This design was run with modified .lib files in place of the original ASAP7 PDK's. Gate delays, capacitances and power were changed (see the excerpt below), so these are not the results of the original ASAP7. The PDK's .lef, .gds and wire RC files are unchanged.

===== src/rtl/tdm_demux.sv =====
// Time-division demultiplexer: one interleaved sample stream in, one aligned LANES-wide frame out.
// Latency: OUT/OUT_VALID update on the same edge that samples the last lane beat; one-cycle strobes.
// Backpressure: none. Every valid beat is consumed at 1 sample/clock, and back-to-back frames need no bubble.
//
// Ports:
//   CLK       rising-edge clock
//   RST       asynchronous, active-low reset
//   IN        input sample (DATA_WIDTH)
//   IN_VALID  IN carries a beat this cycle
//   SOF       beat is lane 0 of a new frame (ignored when IN_VALID=0)
//   OUT       last complete frame, lane i at OUT[i*DATA_WIDTH +: DATA_WIDTH]
//   OUT_VALID one-cycle strobe, OUT updated this cycle
//   LANE_ERR  one-cycle strobe on a framing violation
//
// Optional feature: define TDM_DEMUX_LANE_ERR_EN to build the LANE_ERR register.
// When the macro is undefined, LANE_ERR is constant 0 and the datapath is unchanged.

module tdm_demux #(
  parameter int DATA_WIDTH = 8,
  parameter int LANES      = 2   // legal range 2..16
) (
  input  logic                          CLK,
  input  logic                          RST,
  input  logic [DATA_WIDTH-1:0]         IN,
  input  logic                          IN_VALID,
  input  logic                          SOF,
  output logic [LANES*DATA_WIDTH-1:0]   OUT,
  output logic                          OUT_VALID,
  output logic                          LANE_ERR
);

  localparam int              CNT_W     = $clog2(LANES);
  localparam logic [CNT_W-1:0] LAST_LANE = CNT_W'(LANES - 1);

  typedef enum logic {
    S_IDLE    = 1'b0,
    S_COLLECT = 1'b1
  } state_t;

  state_t                    r_state;
  state_t                    w_next_state;
  logic [CNT_W-1:0]          r_lane_cnt;
  // The last lane never needs storage: it goes straight from IN into OUT.
  logic [DATA_WIDTH-1:0]     r_shadow [LANES-1];
  logic [LANES*DATA_WIDTH-1:0] r_out;
  logic                      r_out_valid;
  logic [LANES*DATA_WIDTH-1:0] w_frame;

  logic w_start;   // load lane 0 and (re)start a frame
  logic w_store;   // store a middle lane into the shadow
  logic w_done;    // final lane arrived, publish the frame
`ifdef TDM_DEMUX_LANE_ERR_EN
  logic w_err;
  logic r_lane_err;
`endif

  // State register
  always_ff @(posedge CLK or negedge RST) begin
    if (!RST) begin
      r_state <= S_IDLE;
    end else begin
      r_state <= w_next_state;
    end
  end

  // Next-state and datapath control
  always_comb begin
    w_next_state = r_state;
    w_start      = 1'b0;
    w_store      = 1'b0;
    w_done       = 1'b0;
`ifdef TDM_DEMUX_LANE_ERR_EN
    w_err        = 1'b0;
`endif
    unique case (r_state)
      S_IDLE: begin
        if (IN_VALID) begin
          if (SOF) begin
            w_start      = 1'b1;
            w_next_state = S_COLLECT;
          end else begin
            // Orphan beat: dropped, state stays IDLE.
`ifdef TDM_DEMUX_LANE_ERR_EN
            w_err = 1'b1;
`endif
          end
        end
      end
      S_COLLECT: begin
        if (IN_VALID) begin
          if (SOF) begin
            // Early SOF: abandon the partial frame and restart on this beat.
            w_start = 1'b1;
`ifdef TDM_DEMUX_LANE_ERR_EN
            w_err   = 1'b1;
`endif
          end else if (r_lane_cnt == LAST_LANE) begin
            w_done       = 1'b1;
            w_next_state = S_IDLE;
          end else begin
            w_store = 1'b1;
          end
        end
      end
      default: w_next_state = S_IDLE;
    endcase
  end

  // Completed frame: stored lanes below, the live beat on top.
  always_comb begin
    w_frame = '0;
    for (int i = 0; i < LANES - 1; i++) begin
      w_frame[i*DATA_WIDTH +: DATA_WIDTH] = r_shadow[i];
    end
    w_frame[(LANES-1)*DATA_WIDTH +: DATA_WIDTH] = IN;
  end

  // Datapath registers
  always_ff @(posedge CLK or negedge RST) begin
    if (!RST) begin
      r_lane_cnt  <= '0;
      r_out       <= '0;
      r_out_valid <= 1'b0;
      for (int i = 0; i < LANES - 1; i++) begin
        r_shadow[i] <= '0;
      end
    end else begin
      r_out_valid <= w_done;
      if (w_start) begin
        r_shadow[0] <= IN;
        r_lane_cnt  <= CNT_W'(1);
      end else if (w_store) begin
        for (int i = 1; i < LANES - 1; i++) begin
          if (r_lane_cnt == CNT_W'(i)) begin
            r_shadow[i] <= IN;
          end
        end
        r_lane_cnt <= r_lane_cnt + CNT_W'(1);
      end else if (w_done) begin
        r_out      <= w_frame;
        r_lane_cnt <= '0;
      end
    end
  end

`ifdef TDM_DEMUX_LANE_ERR_EN
  always_ff @(posedge CLK or negedge RST) begin
    if (!RST) begin
      r_lane_err <= 1'b0;
    end else begin
      r_lane_err <= w_err;
    end
  end
  assign LANE_ERR = r_lane_err;
`else
  assign LANE_ERR = 1'b0;
`endif

  assign OUT       = r_out;
  assign OUT_VALID = r_out_valid;

endmodule

===== config.mk =====
export PLATFORM = asap7
export DESIGN_NAME = tdm_demux
export DESIGN_NICKNAME = d
export VERILOG_FILES = /design/src/rtl/tdm_demux.sv
export SDC_FILE = /design/constraint.sdc
export NUM_CORES = 1
export LEC_CHECK = 0
export ABC_AREA = 1
export BUFFER_PORTS_ARGS = -buffer_cell BUFx2_ASAP7_75t_R
export CAP_MARGIN = 20
export CORE_MARGIN = 3
export CORE_UTILIZATION = 49
export CORNER = WC
export CTS_CLUSTER_DIAMETER = 5
export DETAILED_ROUTE_END_ITERATION = 10
export PLACE_DENSITY = 0.72
export SYNTH_ARGS = -nofsm -noshare
export SYNTH_HDL_FRONTEND = slang
export SYNTH_SLANG_ARGS = --single-unit
export WC_NLDM_LIB_FILES = /design/modified/asap7sc7p5t_AO_RVT_SS_nldm_211120.lib /design/modified/asap7sc7p5t_INVBUF_RVT_SS_nldm_220122.lib /design/modified/asap7sc7p5t_OA_RVT_SS_nldm_211120.lib /design/modified/asap7sc7p5t_SIMPLE_RVT_SS_nldm_211120.lib /design/modified/asap7sc7p5t_SEQ_RVT_SS_nldm_220123.lib

===== constraint.sdc =====
# times in ps, capacitances in fF
create_clock -name CLK -period 552 [get_ports CLK]
set_input_delay 0 -clock CLK [delete_from_list [all_inputs] [get_ports CLK]]
set_output_delay 0 -clock CLK [all_outputs]
set_load 3 [all_outputs]

===== asap7_excerpts/config.mk =====
# Some lines of asap7/config.mk
# A value set with ?= is a default, which the design's own settings replace.
export DONT_USE_CELLS          = *x1p*_ASAP7* *xp*_ASAP7*
export DONT_USE_CELLS          += SDF* ICG*
export PLACE_DENSITY ?= 0.60
export MIN_ROUTING_LAYER       ?= M2
export MIN_CLK_ROUTING_LAYER   ?= M4
export MAX_ROUTING_LAYER       ?= M7

===== asap7_excerpts/tech.lef =====
# Some lines of asap7/lef/asap7_tech_1x_201209.lef
LAYER M2
  TYPE ROUTING ;
  DIRECTION HORIZONTAL ;
  WIDTH 0.018 ;
  PITCH 0.045 0.036 ;
END M2
LAYER M3
  TYPE ROUTING ;
  DIRECTION VERTICAL ;
  PITCH 0.036 ;
  WIDTH 0.018 ;
END M3
LAYER M4
  TYPE ROUTING ;
  DIRECTION HORIZONTAL ;
  PITCH 0.048 ;
  WIDTH 0.024 ;
END M4
LAYER M5
  TYPE ROUTING ;
  DIRECTION VERTICAL ;
  PITCH 0.048 ;
  WIDTH 0.024 ;
END M5
LAYER M6
  TYPE ROUTING ;
  DIRECTION HORIZONTAL ;
  PITCH 0.064 ;
  WIDTH 0.032 ;
END M6
LAYER M7
  TYPE ROUTING ;
  DIRECTION VERTICAL ;
  PITCH 0.064 ;
  WIDTH 0.032 ;
  TYPE ROUTING ;
  DIRECTION VERTICAL ;
END M7
# Some lines of asap7/lef/asap7sc7p5t_28_R_1x_220121a.lef
SITE asap7sc7p5t
  CLASS CORE ;
  SIZE 0.054 BY 0.270 ;
END asap7sc7p5t

===== asap7_excerpts/setRC.tcl =====
# Some lines of asap7/setRC.tcl
# kohm/um and fF/um, for estimates until the routed wires are extracted.
set_layer_rc -layer M2 -resistance 4.62311E-02 -capacitance 1.84542E-01
set_layer_rc -layer M3 -resistance 3.63251E-02 -capacitance 1.53955E-01
set_layer_rc -layer M4 -resistance 2.03083E-02 -capacitance 1.89434E-01
set_layer_rc -layer M5 -resistance 1.93005E-02 -capacitance 1.71593E-01
set_layer_rc -layer M6 -resistance 1.18619E-02 -capacitance 1.76146E-01
set_layer_rc -layer M7 -resistance 1.25311E-02 -capacitance 1.47030E-01
set_wire_rc -signal -resistance 3.23151E-02 -capacitance 1.73323E-01
set_wire_rc -clock -resistance 5.13971E-02 -capacitance 1.44549E-01

===== asap7_excerpts/modified/cells.lib =====
/* modified .lib: these are not the original PDK's values */
/* An excerpt, not the whole library; the values are the modified ones that the flow read. It holds,
   for a selection of cell families, the type with the most total area after synthesis (run 1). It
   also covers part of the worst setup path after layout (run 1). Some of that path's arcs have
   their delay table, with only the index points near the path's slews and loads. The other tables
   are samples, cut to their first index points. All files have the units and conditions of the
   first. Other cells, attributes and tables are omitted. */
/* /design/modified/asap7sc7p5t_AO_RVT_SS_nldm_211120.lib (modified) */
library (asap7sc7p5t_AO_RVT_SS_nldm_211120) {
  delay_model : table_lookup;
  capacitive_load_unit (1,ff);
  leakage_power_unit : "1pW";
  time_unit : "1ps";
  voltage_unit : "1V";
  input_threshold_pct_fall : 50;
  input_threshold_pct_rise : 50;
  nom_voltage : 0.63;
  output_threshold_pct_fall : 50;
  output_threshold_pct_rise : 50;
  slew_lower_threshold_pct_fall : 10;
  slew_lower_threshold_pct_rise : 10;
  slew_upper_threshold_pct_fall : 90;
  slew_upper_threshold_pct_rise : 90;
  lu_table_template (delay_template_7x7_x1) {
    variable_1 : input_net_transition;
    variable_2 : total_output_net_capacitance;
  }
  power_lut_template (power_template_7x7_x1) {
    variable_1 : input_transition_time;
    variable_2 : total_output_net_capacitance;
  }
  cell (AOI21x1_ASAP7_75t_R) {
    area : 0.11664;
    leakage_power () {
      value : 2568.45;
    }
    pin (Y) {
      direction : output;
      function : "(!A1 * !B) + (!A2 * !B)";
      timing () {
        related_pin : "A1";
        timing_sense : negative_unate;
        timing_type : combinational;
        cell_rise (delay_template_7x7_x1) {
          index_1 ("5, 10");
          index_2 ("0.36, 0.72");
          values ( \
            "13.249, 15.953", \
            "14.5567, 17.2805" \
          );
        }
      }
      internal_power () {
        related_pin : "B";
        when : "(!A1 * !A2)";
        rise_power (power_template_7x7_x1) {
          index_1 ("5, 10, 20");
          index_2 ("0.36, 0.72, 1.44");
          values ( \
            "0.286932, 0.290446, 0.293864", \
            "0.281987, 0.283851, 0.288687", \
            "0.27628, 0.278115, 0.280251" \
          );
        }
      }
    }
    pin (A1) {
      direction : input;
      capacitance : 1.1221;
    }
    pin (A2) {
      direction : input;
      capacitance : 0.965034;
    }
    pin (B) {
      direction : input;
      capacitance : 1.16232;
    }
  }
}
/* /design/modified/asap7sc7p5t_INVBUF_RVT_SS_nldm_220122.lib (modified) */
library (asap7sc7p5t_INVBUF_RVT_SS_nldm_211120) {
  lu_table_template (delay_template_7x7_x1) {
    variable_1 : input_net_transition;
    variable_2 : total_output_net_capacitance;
  }
  cell (BUFx12f_ASAP7_75t_R) {
    area : 0.26244;
    leakage_power () {
      value : 26591.2;
    }
    pin (Y) {
      direction : output;
      function : "A";
    }
    pin (A) {
      direction : input;
      capacitance : 2.34985;
    }
  }
  cell (BUFx2_ASAP7_75t_R) {
    area : 0.0729;
    pin (Y) {
      direction : output;
      function : "A";
      timing () {
        related_pin : "A";
        timing_sense : positive_unate;
        timing_type : combinational;
        cell_fall (delay_template_7x7_x1) {
          index_1 ("10, 20, 40");
          index_2 ("1.44, 2.88");
          values ( \
            "20.833, 24.1218", \
            "23.4005, 26.701", \
            "28.3923, 31.6983" \
          );
        }
      }
    }
    pin (A) {
      direction : input;
      capacitance : 0.54702;
    }
  }
  cell (INVx1_ASAP7_75t_R) {
    area : 0.04374;
    leakage_power () {
      value : 1343.6;
    }
    pin (Y) {
      direction : output;
      function : "!A";
    }
    pin (A) {
      direction : input;
      capacitance : 0.723457;
    }
  }
  cell (INVx4_ASAP7_75t_R) {
    area : 0.08748;
    pin (Y) {
      direction : output;
      function : "!A";
      timing () {
        related_pin : "A";
        timing_sense : negative_unate;
        timing_type : combinational;
        cell_rise (delay_template_7x7_x1) {
          index_1 ("80, 160");
          index_2 ("11.52, 23.04, 46.08, 92.16");
          values ( \
            "38.4007, 54.6904, 83.4475, 140.898", \
            "51.6383, 74.4975, 107.399, 164.663" \
          );
        }
      }
    }
    pin (A) {
      direction : input;
      capacitance : 2.71367;
    }
  }
}
/* /design/modified/asap7sc7p5t_OA_RVT_SS_nldm_211120.lib (modified) */
library (asap7sc7p5t_OA_RVT_SS_nldm_211120) {
  lu_table_template (delay_template_7x7_x1) {
    variable_1 : input_net_transition;
    variable_2 : total_output_net_capacitance;
  }
  cell (OAI21x1_ASAP7_75t_R) {
    area : 0.11664;
    leakage_power () {
      value : 4276.63;
    }
    pin (Y) {
      direction : output;
      function : "(!A1 * !A2) + (!B)";
      timing () {
        related_pin : "A1";
        timing_sense : negative_unate;
        timing_type : combinational;
        cell_rise (delay_template_7x7_x1) {
          index_1 ("5, 10, 20");
          index_2 ("0.72, 1.44, 2.88");
          values ( \
            "12.0897, 15.8306, 23.1977", \
            "13.2183, 16.9415, 24.3615", \
            "15.6387, 19.3713, 26.8049" \
          );
        }
      }
    }
    pin (A1) {
      direction : input;
      capacitance : 0.997393;
    }
    pin (A2) {
      direction : input;
      capacitance : 0.848136;
    }
    pin (B) {
      direction : input;
      capacitance : 1.13253;
    }
  }
}
/* /design/modified/asap7sc7p5t_SIMPLE_RVT_SS_nldm_211120.lib (modified) */
library (asap7sc7p5t_SIMPLE_RVT_SS_nldm_211120) {
  lu_table_template (delay_template_7x7_x1) {
    variable_1 : input_net_transition;
    variable_2 : total_output_net_capacitance;
  }
  power_lut_template (power_template_7x7_x1) {
    variable_1 : input_transition_time;
    variable_2 : total_output_net_capacitance;
  }
  cell (NAND2x1_ASAP7_75t_R) {
    area : 0.08748;
    leakage_power () {
      value : 2192.78;
    }
    pin (Y) {
      direction : output;
      function : "(!A) + (!B)";
      timing () {
        related_pin : "A";
        timing_sense : negative_unate;
        timing_type : combinational;
        cell_rise (delay_template_7x7_x1) {
          index_1 ("5, 10");
          index_2 ("0.72, 1.44");
          values ( \
            "16.1529, 21.2748", \
            "17.9272, 23.0931" \
          );
        }
      }
    }
    pin (A) {
      direction : input;
      capacitance : 0.961895;
    }
    pin (B) {
      direction : input;
      capacitance : 0.961422;
    }
  }
  cell (NOR2x1_ASAP7_75t_R) {
    area : 0.08748;
    pin (Y) {
      direction : output;
      function : "(!A * !B)";
      timing () {
        related_pin : "A";
        timing_sense : negative_unate;
        timing_type : combinational;
        cell_rise (delay_template_7x7_x1) {
          index_1 ("5, 10");
          index_2 ("0.72, 1.44");
          values ( \
            "9.2035, 12.2726", \
            "10.2807, 13.3725" \
          );
        }
      }
    }
    pin (A) {
      direction : input;
      capacitance : 1.01542;
    }
    pin (B) {
      direction : input;
      capacitance : 1.03211;
    }
  }
  cell (NOR2x2_ASAP7_75t_R) {
    area : 0.1458;
    pin (Y) {
      direction : output;
      function : "(!A * !B)";
      timing () {
        related_pin : "A";
        timing_sense : negative_unate;
        timing_type : combinational;
        cell_fall (delay_template_7x7_x1) {
          index_1 ("40, 80, 160, 320");
          index_2 ("23.04, 46.08, 92.16");
          values ( \
            "51.3914, 88.1503, 161.7", \
            "61.5999, 98.1829, 171.616", \
            "82.0585, 119.061, 192.205", \
            "114.013, 160.159, 233.764" \
          );
        }
      }
    }
    pin (A) {
      direction : input;
      capacitance : 1.95494;
    }
    pin (B) {
      direction : input;
      capacitance : 2.0814;
    }
  }
  cell (NOR3x2_ASAP7_75t_R) {
    area : 0.2916;
    leakage_power () {
      value : 5370.7;
    }
    pin (Y) {
      direction : output;
      function : "(!A * !B * !C)";
      internal_power () {
        related_pin : "C";
        rise_power (power_template_7x7_x1) {
          index_1 ("5, 10");
          index_2 ("1.44, 2.88");
          values ( \
            "1.05993, 1.06135", \
            "1.05857, 1.06068" \
          );
        }
      }
    }
    pin (A) {
      direction : input;
      capacitance : 2.70372;
    }
    pin (B) {
      direction : input;
      capacitance : 2.63173;
    }
    pin (C) {
      direction : input;
      capacitance : 2.41943;
    }
  }
  cell (TIEHIx1_ASAP7_75t_R) {
    area : 0.04374;
    leakage_power () {
      value : 1.24137;
    }
    pin (H) {
      direction : output;
      function : "1";
    }
  }
}
/* /design/modified/asap7sc7p5t_SEQ_RVT_SS_nldm_220123.lib (modified) */
library (asap7sc7p5t_SEQ_RVT_SS_nldm_220123) {
  lu_table_template (delay_template_7x7) {
    variable_1 : input_net_transition;
    variable_2 : total_output_net_capacitance;
  }
  power_lut_template (passive_power_template_7x1) {
    variable_1 : input_transition_time;
  }
  cell (DFFASRHQNx1_ASAP7_75t_R) {
    area : 0.37908;
    leakage_power () {
      value : 6807.46;
    }
    pin (QN) {
      direction : output;
      function : "IQN";
      timing () {
        related_pin : "CLK";
        timing_sense : non_unate;
        timing_type : rising_edge;
        cell_rise (delay_template_7x7) {
          index_1 ("40, 80");
          index_2 ("1.44, 2.88, 5.76");
          values ( \
            "106.612, 121.572, 146.349", \
            "118.71, 133.673, 158.45" \
          );
        }
      }
    }
    pin (CLK) {
      direction : input;
      capacitance : 0.507759;
      internal_power () {
        when : "(!D * !RESETN * !SETN * !QN)";
        rise_power (passive_power_template_7x1) {
          index_1 ("5, 10");
          values ( \
            "0.32477, 0.322365" \
          );
        }
      }
    }
    pin (D) {
      direction : input;
      capacitance : 0.617539;
    }
    pin (RESETN) {
      direction : input;
      capacitance : 0.823709;
    }
    pin (SETN) {
      direction : input;
      capacitance : 1.2009;
    }
    ff (IQN,IQNN) {
      clear : "!SETN";
      clocked_on : "CLK";
      next_state : "!D";
      preset : "!RESETN";
    }
  }
}

The following results are with the modified .lib, not the original.
The excerpt's cells in the synthesized netlist (run 1)
{ "synth_cells_by_type": {"columns": ["lib_cell", "count", "total_area_um2"], "rows": [
  ["DFFASRHQNx1", 27, 10.235],
  ["NOR3x2", 9, 2.624],
  ["AOI21x1", 16, 1.866],
  ["NOR2x2", 11, 1.604],
  ["INVx1", 35, 1.531],
  ["OAI21x1", 11, 1.283],
  ["NOR2x1", 9, 0.787],
  ["NAND2x1", 8, 0.700],
  ["BUFx12f", 1, 0.262],
  ["INVx4", 1, 0.087],
  ["BUFx2", 1, 0.073],
  ["TIEHIx1", 1, 0.044],
  ["other types (10)", 16, 2.158],
  ["total", 146, 23.255]
]} }

Slew, load and delay along the final worst setup path (run 1)
Extracted parasitics: loads include the wires, and delays are computed at the effective capacitance, not at the whole load.
{ "layout_launch": {"kind": "register to register", "launch_clock_arrival_ps": 54.4} }
{ "layout_path_arcs": {"columns": ["lib_cell", "arc", "edges", "wire_delay_in_ps", "input_transition_ps", "load_fF", "cell_delay_ps", "out_arrival_ps"], "rows": [
  ["DFFASRHQNx1", "CLK->QN", "rise->rise", 0.0, 53.6, 3.82, 133.7, 188.1],
  ["NOR2x2", "A->Y", "rise->fall", 0.3, 85.1, 23.36, 61.7, 250.0],
  ["INVx4", "A->Y", "fall->rise", 2.8, 92.7, 32.58, 67.5, 320.3],
  ["NOR3x1", "C->Y", "rise->fall", 6.9, 109.8, 0.64, 29.7, 356.9],
  ["BUFx2", "A->Y", "fall->fall", 0.1, 27.5, 1.10, 24.5, 381.4],
  ["NOR2x1", "A->Y", "fall->rise", 0.1, 9.5, 0.56, 9.5, 391.0],
  ["BUFx2", "A->Y", "rise->rise", 0.0, 16.2, 0.73, 18.4, 409.4]
]} }
{ "layout_path_end": {"arrival_ps": 409.5, "t_required_ps": 586.3, "setup_slack_ps": 176.8} }

The following results are with the modified .lib, not the original.
==> results of run 1 <==
cell families (layout without fill, tap and decap cells):
| kind of cell | Yosys count | count (layout) |
|---|---|---|
| AOI/OAI and AO/OA | 28 | 28 |
| buffers and inverters | 44 | 115 |
| DFF | 27 | 27 |
| other | 2 | 28 |
| and+or+nand+nor | 45 | 45 |
worst max-delay path: cells and delay by family, from the launching register on:
kind,cells,cell delay (ps)
buffers and inverters,3,110
flip-flops,1,134
AND/OR/NAND/NOR,3,101
per-stage QoR:
stage	cell area [µm²]	cells	power, mW
2_1_floorplan	24.4	172	0.170
6_report	30.5	291	0.215
3_3_place_gp	26.9	242	0.190
4_1_cts	30.5	291	0.217
3_5_place_dp	26.9	242	0.192
5_1_grt	30.5	291	0.224
state kept, by name, indices dropped and copies added, names as in the netlist:
name,cells
r_lane_cnt,1
OUT_VALID,1
OUT,16
r_state,1
r_shadow,8
path summary, 6_finish.rpt:
check,start,end,cells past startpoint
setup / recovery,r_lane_cnt$_DFFE_PN0P_,OUT[14]$_DFFE_PN0P_,6
hold / removal,IN[6],r_shadow[6]$_DFFE_PN0P_,6
setup reg to reg,r_lane_cnt$_DFFE_PN0P_,OUT[14]$_DFFE_PN0P_,6
hold reg to reg,OUT[0]$_DFFE_PN0P_,OUT[0]$_DFFE_PN0P_,3
max in group asynchronous,RST,r_shadow[3]$_DFFE_PN0P_,5
min in group asynchronous,RST,OUT_VALID$_DFF_PN0_,5
layout make-up:
type	count	area (µm²)	area share, %
multi-input combinational	73	10.2	33.5
inverter	38	1.81	5.92
sequential	27	10.2	33.5
timing repair buffer	73	5.32	17.4
tie	28	1.22	4.01
tap	48	1.40	4.59
clock buffer	4	0.292	0.956
cell usage in the layout (no fill, tap or decap):
| master | Yosys | layout |
|---|---|---|
| OAI21x1_ASAP7_75t_R | 11 | 11 |
| DFFASRHQNx1_ASAP7_75t_R | 27 | 27 |
| NOR2x2_ASAP7_75t_R | 11 | 11 |
| INVx1_ASAP7_75t_R | 35 | 35 |
| NOR3x2_ASAP7_75t_R | 9 | 9 |
| TIEHIx1_ASAP7_75t_R | 1 | 27 |
| NOR3x1_ASAP7_75t_R | 7 | 7 |
| NAND2x2_ASAP7_75t_R | 1 | 1 |
| OA21x2_ASAP7_75t_R | 1 | 1 |
| AOI21x1_ASAP7_75t_R | 16 | 16 |
| NAND2x1_ASAP7_75t_R | 8 | 8 |
| TIELOx1_ASAP7_75t_R | 1 | 1 |
| INVx6_ASAP7_75t_R | 1 | 1 |
| NOR2x1_ASAP7_75t_R | 9 | 9 |
| INVx4_ASAP7_75t_R | 1 | 1 |
| INVx3_ASAP7_75t_R | 1 | 1 |
| BUFx2_ASAP7_75t_R | 1 | 77 |
what timing repair did:
| item | 4_1_cts | 5_1_grt |
|---|---|---|
| hold endpoints to repair | 45 | 0 |
| hold buffers | 45 | 0 |
| endpoints found under the setup margin | 0 | 0 |
per-layer routing:
layer	wire (µm)	global-route usage, %
M2	146	6.35
M3	216	6.96
M4	50	1.84
M5	22	1.09
M6	0	0
M7	0	0
power breakdown:
group	switching, mW	internal, mW
Combinational	0.0581	0.0352
Sequential	0.00559	0.0944
Clock	0.0146	0.00685
==> results.cfg, run 1 <==
[status]
outcome = finished, final reports clean

[logic_synthesis]
synth_cells = 146
ys.warnings.count = 1
synth_compound_area_share_pct = 14.0
yosys.area_share.xor_xnor_pct = 0
ys_async_sr_fraction_pct = 100
synth_area_per_cell_um2 = 0.159
post_synthesis_sequential_area_ratio_pct = 44.0
synth.distinct_cells = 22
post_synthesis_simple_gate_area_fraction_pct = 30.0
synthDominantAreaCellType = DFFASRHQNx1_ASAP7_75t_R
synth_seq_cells = 27
most_frequent_cell_after_synthesis = INVx1_ASAP7_75t_R
post_synth_fa_ha_maj_area_fraction_pct = 0
synth_area_um2 = 23.3
synth.area.top_cells = DFFASRHQNx1_ASAP7_75t_R, NOR3x2_ASAP7_75t_R, AOI21x1_ASAP7_75t_R
synth_comb_area_leader = simple AND/OR/NAND/NOR gates
ys.flop_type = DFFASRHQNx1_ASAP7_75t_R
synth_top_area_share_pct = 44.0
most_numerous_cell_types_in_the_synthesized_netlist = INVx1_ASAP7_75t_R, DFFASRHQNx1_ASAP7_75t_R, AOI21x1_ASAP7_75t_R, NOR2x2_ASAP7_75t_R, OAI21x1_ASAP7_75t_R

[placed_design]
gp_routability_congestion = 0.499
place.port_buffers = 28
hpwl_um = 330
dp_slack_ps = 216

[clock_network]
h-tree-depth = 1
tritoncts = done
cts_sinks = 27
cts-resized-gates = 0
post_cts_setup_buffer_count = 0
cts-root-to-sink-buffers = 2
clk_root_buffer_cell = BUFx2_ASAP7_75t_R
worst_skew_pair.late_latency_ps = 55
clk_pin_slew_ps = 55
cts-buffers-inserted = 3

[layout]
areaGrowthSynthToFinish_pct = 31.2
fillers = 233
final_core_utilization_pct = 68.7
antenna_cells_inserted = 0
final_nets = 256
fraction_of_final_layout_cells_with_drive_strength_greater_than_1_pct = 42.0

[worst_setup_path]
setup.worst_path.end_class = flop
timing.critical_path.arrival_ps = 409
worstPathCellList = NOR2x2 -> INVx4 -> NOR3x1 -> BUFx2 -> NOR2x1 -> BUFx2
critical_path.slowest_cell = DFFASRHQNx1_ASAP7_75t_R
critical-path-top-cell-by-count = BUFx2_ASAP7_75t_R
setup_slack_reg_to_reg_ps = 177
crit_type = reg -> reg
cpPeakStageDelay_ps = 134
critPathLaunchType = flop
critical_path.max_fanout = 17
crit_required_ps = 586

[sta]
hold_violations = 0
worst_margin_slew_ps = 157
grt_setup_unrepaired = false
fmaxAchievable_mhz = 2670
timing.hold.ws_ps = 0.827
layout_min_cycle_time_ps = 375
setup_tns_ps = 0
fin_crit_sh_pct = 68.0
setup_ws_ps = 177
report.final.slew_viol_count = 0
report.final.setup_viol = 0
skew_ps = 5.41
maxSlewHeadroom_pct = 50.9

[grt]
grtUsageTotal_pct = 3.35
first_global_vias = 1523
first_pass_grt_wire_length_um = 714
pin_count_of_the_biggest_net_entering_global_routing = 28
overflow = 0

[die]
die_x_um = 12.9
rows = 24
die-area_um2 = 166
fp.coreArea_um2 = 44.4
effective_utilization_at_floorplan_pct = 52.3
ioPinCount = 30
fp.dieH_um = 12.9

[detailed_routing]
firstDrtPassIters = 2
detail_route.vias_per_cell = 5.08
first_iter_violations = 9
antenna_violating_nets_post_route = 0
detail_route.drc_violations = 0
wl_per_cell_um = 1.49
route.final.wire_length_um = 434
route.vias.total = 1478

[power_and_ir_drop]
power-per-cell-area_mw_per_mm2 = 7060
worst_ir_drop_on_vdd_uv = 1430
power.leakage_nw = 483

[hold_path]
min_path_type = in -> reg

[run]
maxCapViolations = 0
Power figures use the tool's default switching activity.
==> inputs of run 2 (changes only) <==
Settings changed: PLACE_DENSITY 0.72 to 0.75.
Clock period 552 ps to 330 ps, I/O delays scaled along.
The following results are with the modified .lib, not the original.
==> run 2 against run 1 <==
Critical path type unchanged; maximum frequency grew 19%; the run now ends with negative hold slack unresolved; clock power up 67%; combinational power grew 69%; via count grew 5.1%.
==> results.cfg, run 2 (synthesis results as in run 1) <==
[worst_setup_path]
crit_required_ps = 366
cp_num_buf_inv = 2
critical_path.max_fanout = 17
crit_type = reg -> reg
critical_path.slowest_cell = DFFASRHQNx1_ASAP7_75t_R
critPathLaunchType = flop
worstPathCellList = NOR2x2 -> INVx4 -> NOR3x2 -> BUFx2 -> NOR2x2
setup.worst_path.end_class = flop
cp_top_family = flip-flops
critical-path-top-cell-by-count = NOR2x2_ASAP7_75t_R
setup_slack_reg_to_reg_ps = 14
cpPeakStageDelay_ps = 135
timing.critical_path.arrival_ps = 352

[placed_design]
hpwl_um = 345
gp_routability_congestion = 0.501
place_inst = 245
dp_slack_ps = 34.3
place.port_buffers = 28

[clock_network]
clk_root_buffer_cell = BUFx2_ASAP7_75t_R
worst_skew_pair.late_latency_ps = 57
clk_pin_slew_ps = 59
tritoncts = done
cts_sinks = 27
cts-buffers-inserted = 3
h-tree-depth = 1
cts-root-to-sink-buffers = 2

[detailed_routing]
antenna_violating_nets_post_route = 0
route.final.wire_length_um = 472
detail_route.drc_violations = 0
first_iter_violations = 11
firstDrtPassIters = 2
route.vias.total = 1553
wl_per_cell_um = 1.60
detail_route.vias_per_cell = 5.26

[sta]
report.final.setup_viol = 0
fmaxAchievable_mhz = 3170
setup_ws_ps = 14.5
setup_tns_ps = 0
report.final.slew_viol_count = 0
layout_min_cycle_time_ps = 316
maxSlewHeadroom_pct = 52.2
skew_ps = 5.66
grt_setup_unrepaired = false
hold_violations = 1
worst_margin_slew_ps = 153
fin_crit_sh_pct = 95.6
timing.hold.ws_ps = -0.215

[power_and_ir_drop]
power.leakage_nw = 497
power-per-cell-area_mw_per_mm2 = 11700
worst_ir_drop_on_vdd_uv = 2640
design_power_total_mw = 0.361

[die]
ioPinCount = 30
die_x_um = 12.9
die-area_um2 = 166
fp.dieH_um = 12.9
fp.coreArea_um2 = 44.4
effective_utilization_at_floorplan_pct = 52.3
rows = 24

[status]
outcome = complete, but fails checks
violations_in_the_final_reports = negative hold slack

[layout]
footprint_of_the_multi_input_gates_um2 = 10.2
fillers = 233
final_cell_mix = BUFx2_ASAP7_75t_R, INVx1_ASAP7_75t_R, DFFASRHQNx1_ASAP7_75t_R, TIEHIx1_ASAP7_75t_R, AOI21x1_ASAP7_75t_R
antenna_cells_inserted = 0
areaGrowthSynthToFinish_pct = 32.5
commonest_non_fill_non_tap_cell_in_the_layout = BUFx2_ASAP7_75t_R
layout.area.seq_um2 = 10.2
fraction_of_final_layout_cells_with_drive_strength_greater_than_1_pct = 42.9
largest_register_ff_count = 16
final-instance-count-excl-fill = 295
final_nets = 260

[run]
maxCapViolations = 0

[grt]
first_global_vias = 1586
pin_count_of_the_biggest_net_entering_global_routing = 28
overflow = 0
first_pass_grt_wire_length_um = 764
grtUsageTotal_pct = 3.61

[hold_path]
min_path_type = in -> reg
## run 2: cell count changes in the layout (fill, tap and decap cells not counted)
cell,before,now
INVx2_ASAP7_75t_R,0,1
BUFx2_ASAP7_75t_R,77,79
BUFx3_ASAP7_75t_R,0,1
## run 2: per-layer routing
metal	wire, µm	vias to the layer above	global-route usage, %	share of wire (%)
M3	235	58	7.55	50
M4	60	20	2.20	13
M5	24	0	1.17	5.1
M1	-	602	-	-
M6	0	0	0	0
M7	0	-	0	0
M2	151	873	6.63	32
## run 2: timing repair
action	4_1_cts	5_1_grt
hold buffers	46	0
hold endpoints to repair	47	0
gates resized for setup	0	0
setup buffers	0	0
## run 2: cell type report
cell class,instances,area share (%)
Multi-Input combinational cell,73,33.2
Timing Repair Buffer,77,18.3
Clock buffer,3,0.710
Tap cell,48,4.54
Inverter,38,5.87
Clock inverter,1,0.189
Sequential cell,27,33.2
Tie cell,28,3.98
## run 2: tightest hold or removal path, stage by stage
cell and delay [ps]:
BUFx2_ASAP7_75t_R 16, BUFx2_ASAP7_75t_R 18, BUFx2_ASAP7_75t_R 18, BUFx2_ASAP7_75t_R 21, NOR3x1_ASAP7_75t_R 12, NOR2x1_ASAP7_75t_R 10
## run 2: path summary, 6_finish.rpt
check,start,end,cells past startpoint
worst max-delay path,r_lane_cnt$_DFFE_PN0P_,OUT[10]$_DFFE_PN0P_,5
worst min-delay path,IN[7],OUT[15]$_DFFE_PN0P_,6
worst max register to register,r_lane_cnt$_DFFE_PN0P_,OUT[10]$_DFFE_PN0P_,5
worst min register to register,r_shadow[2]$_DFFE_PN0P_,OUT[2]$_DFFE_PN0P_,3
max in group asynchronous,RST,OUT[9]$_DFFE_PN0P_,5
min in group asynchronous,RST,r_shadow[6]$_DFFE_PN0P_,5
## run 2: where the power goes
group          leakage (nW)  internal (mW)  switching (mW)
Combinational           375         0.0593          0.0981
Clock                  7.99        0.00941          0.0264
Sequential              115          0.158         0.00928
## run 2: through the flow
step / util (%) / cell area (µm²)
floorplan: - / 24.4
global route: 69.3 / 30.8
global placement: 61.2 / 27.2
finish: 69.3 / 30.8
CTS: 69.3 / 30.8
detailed placement: 61.2 / 27.2
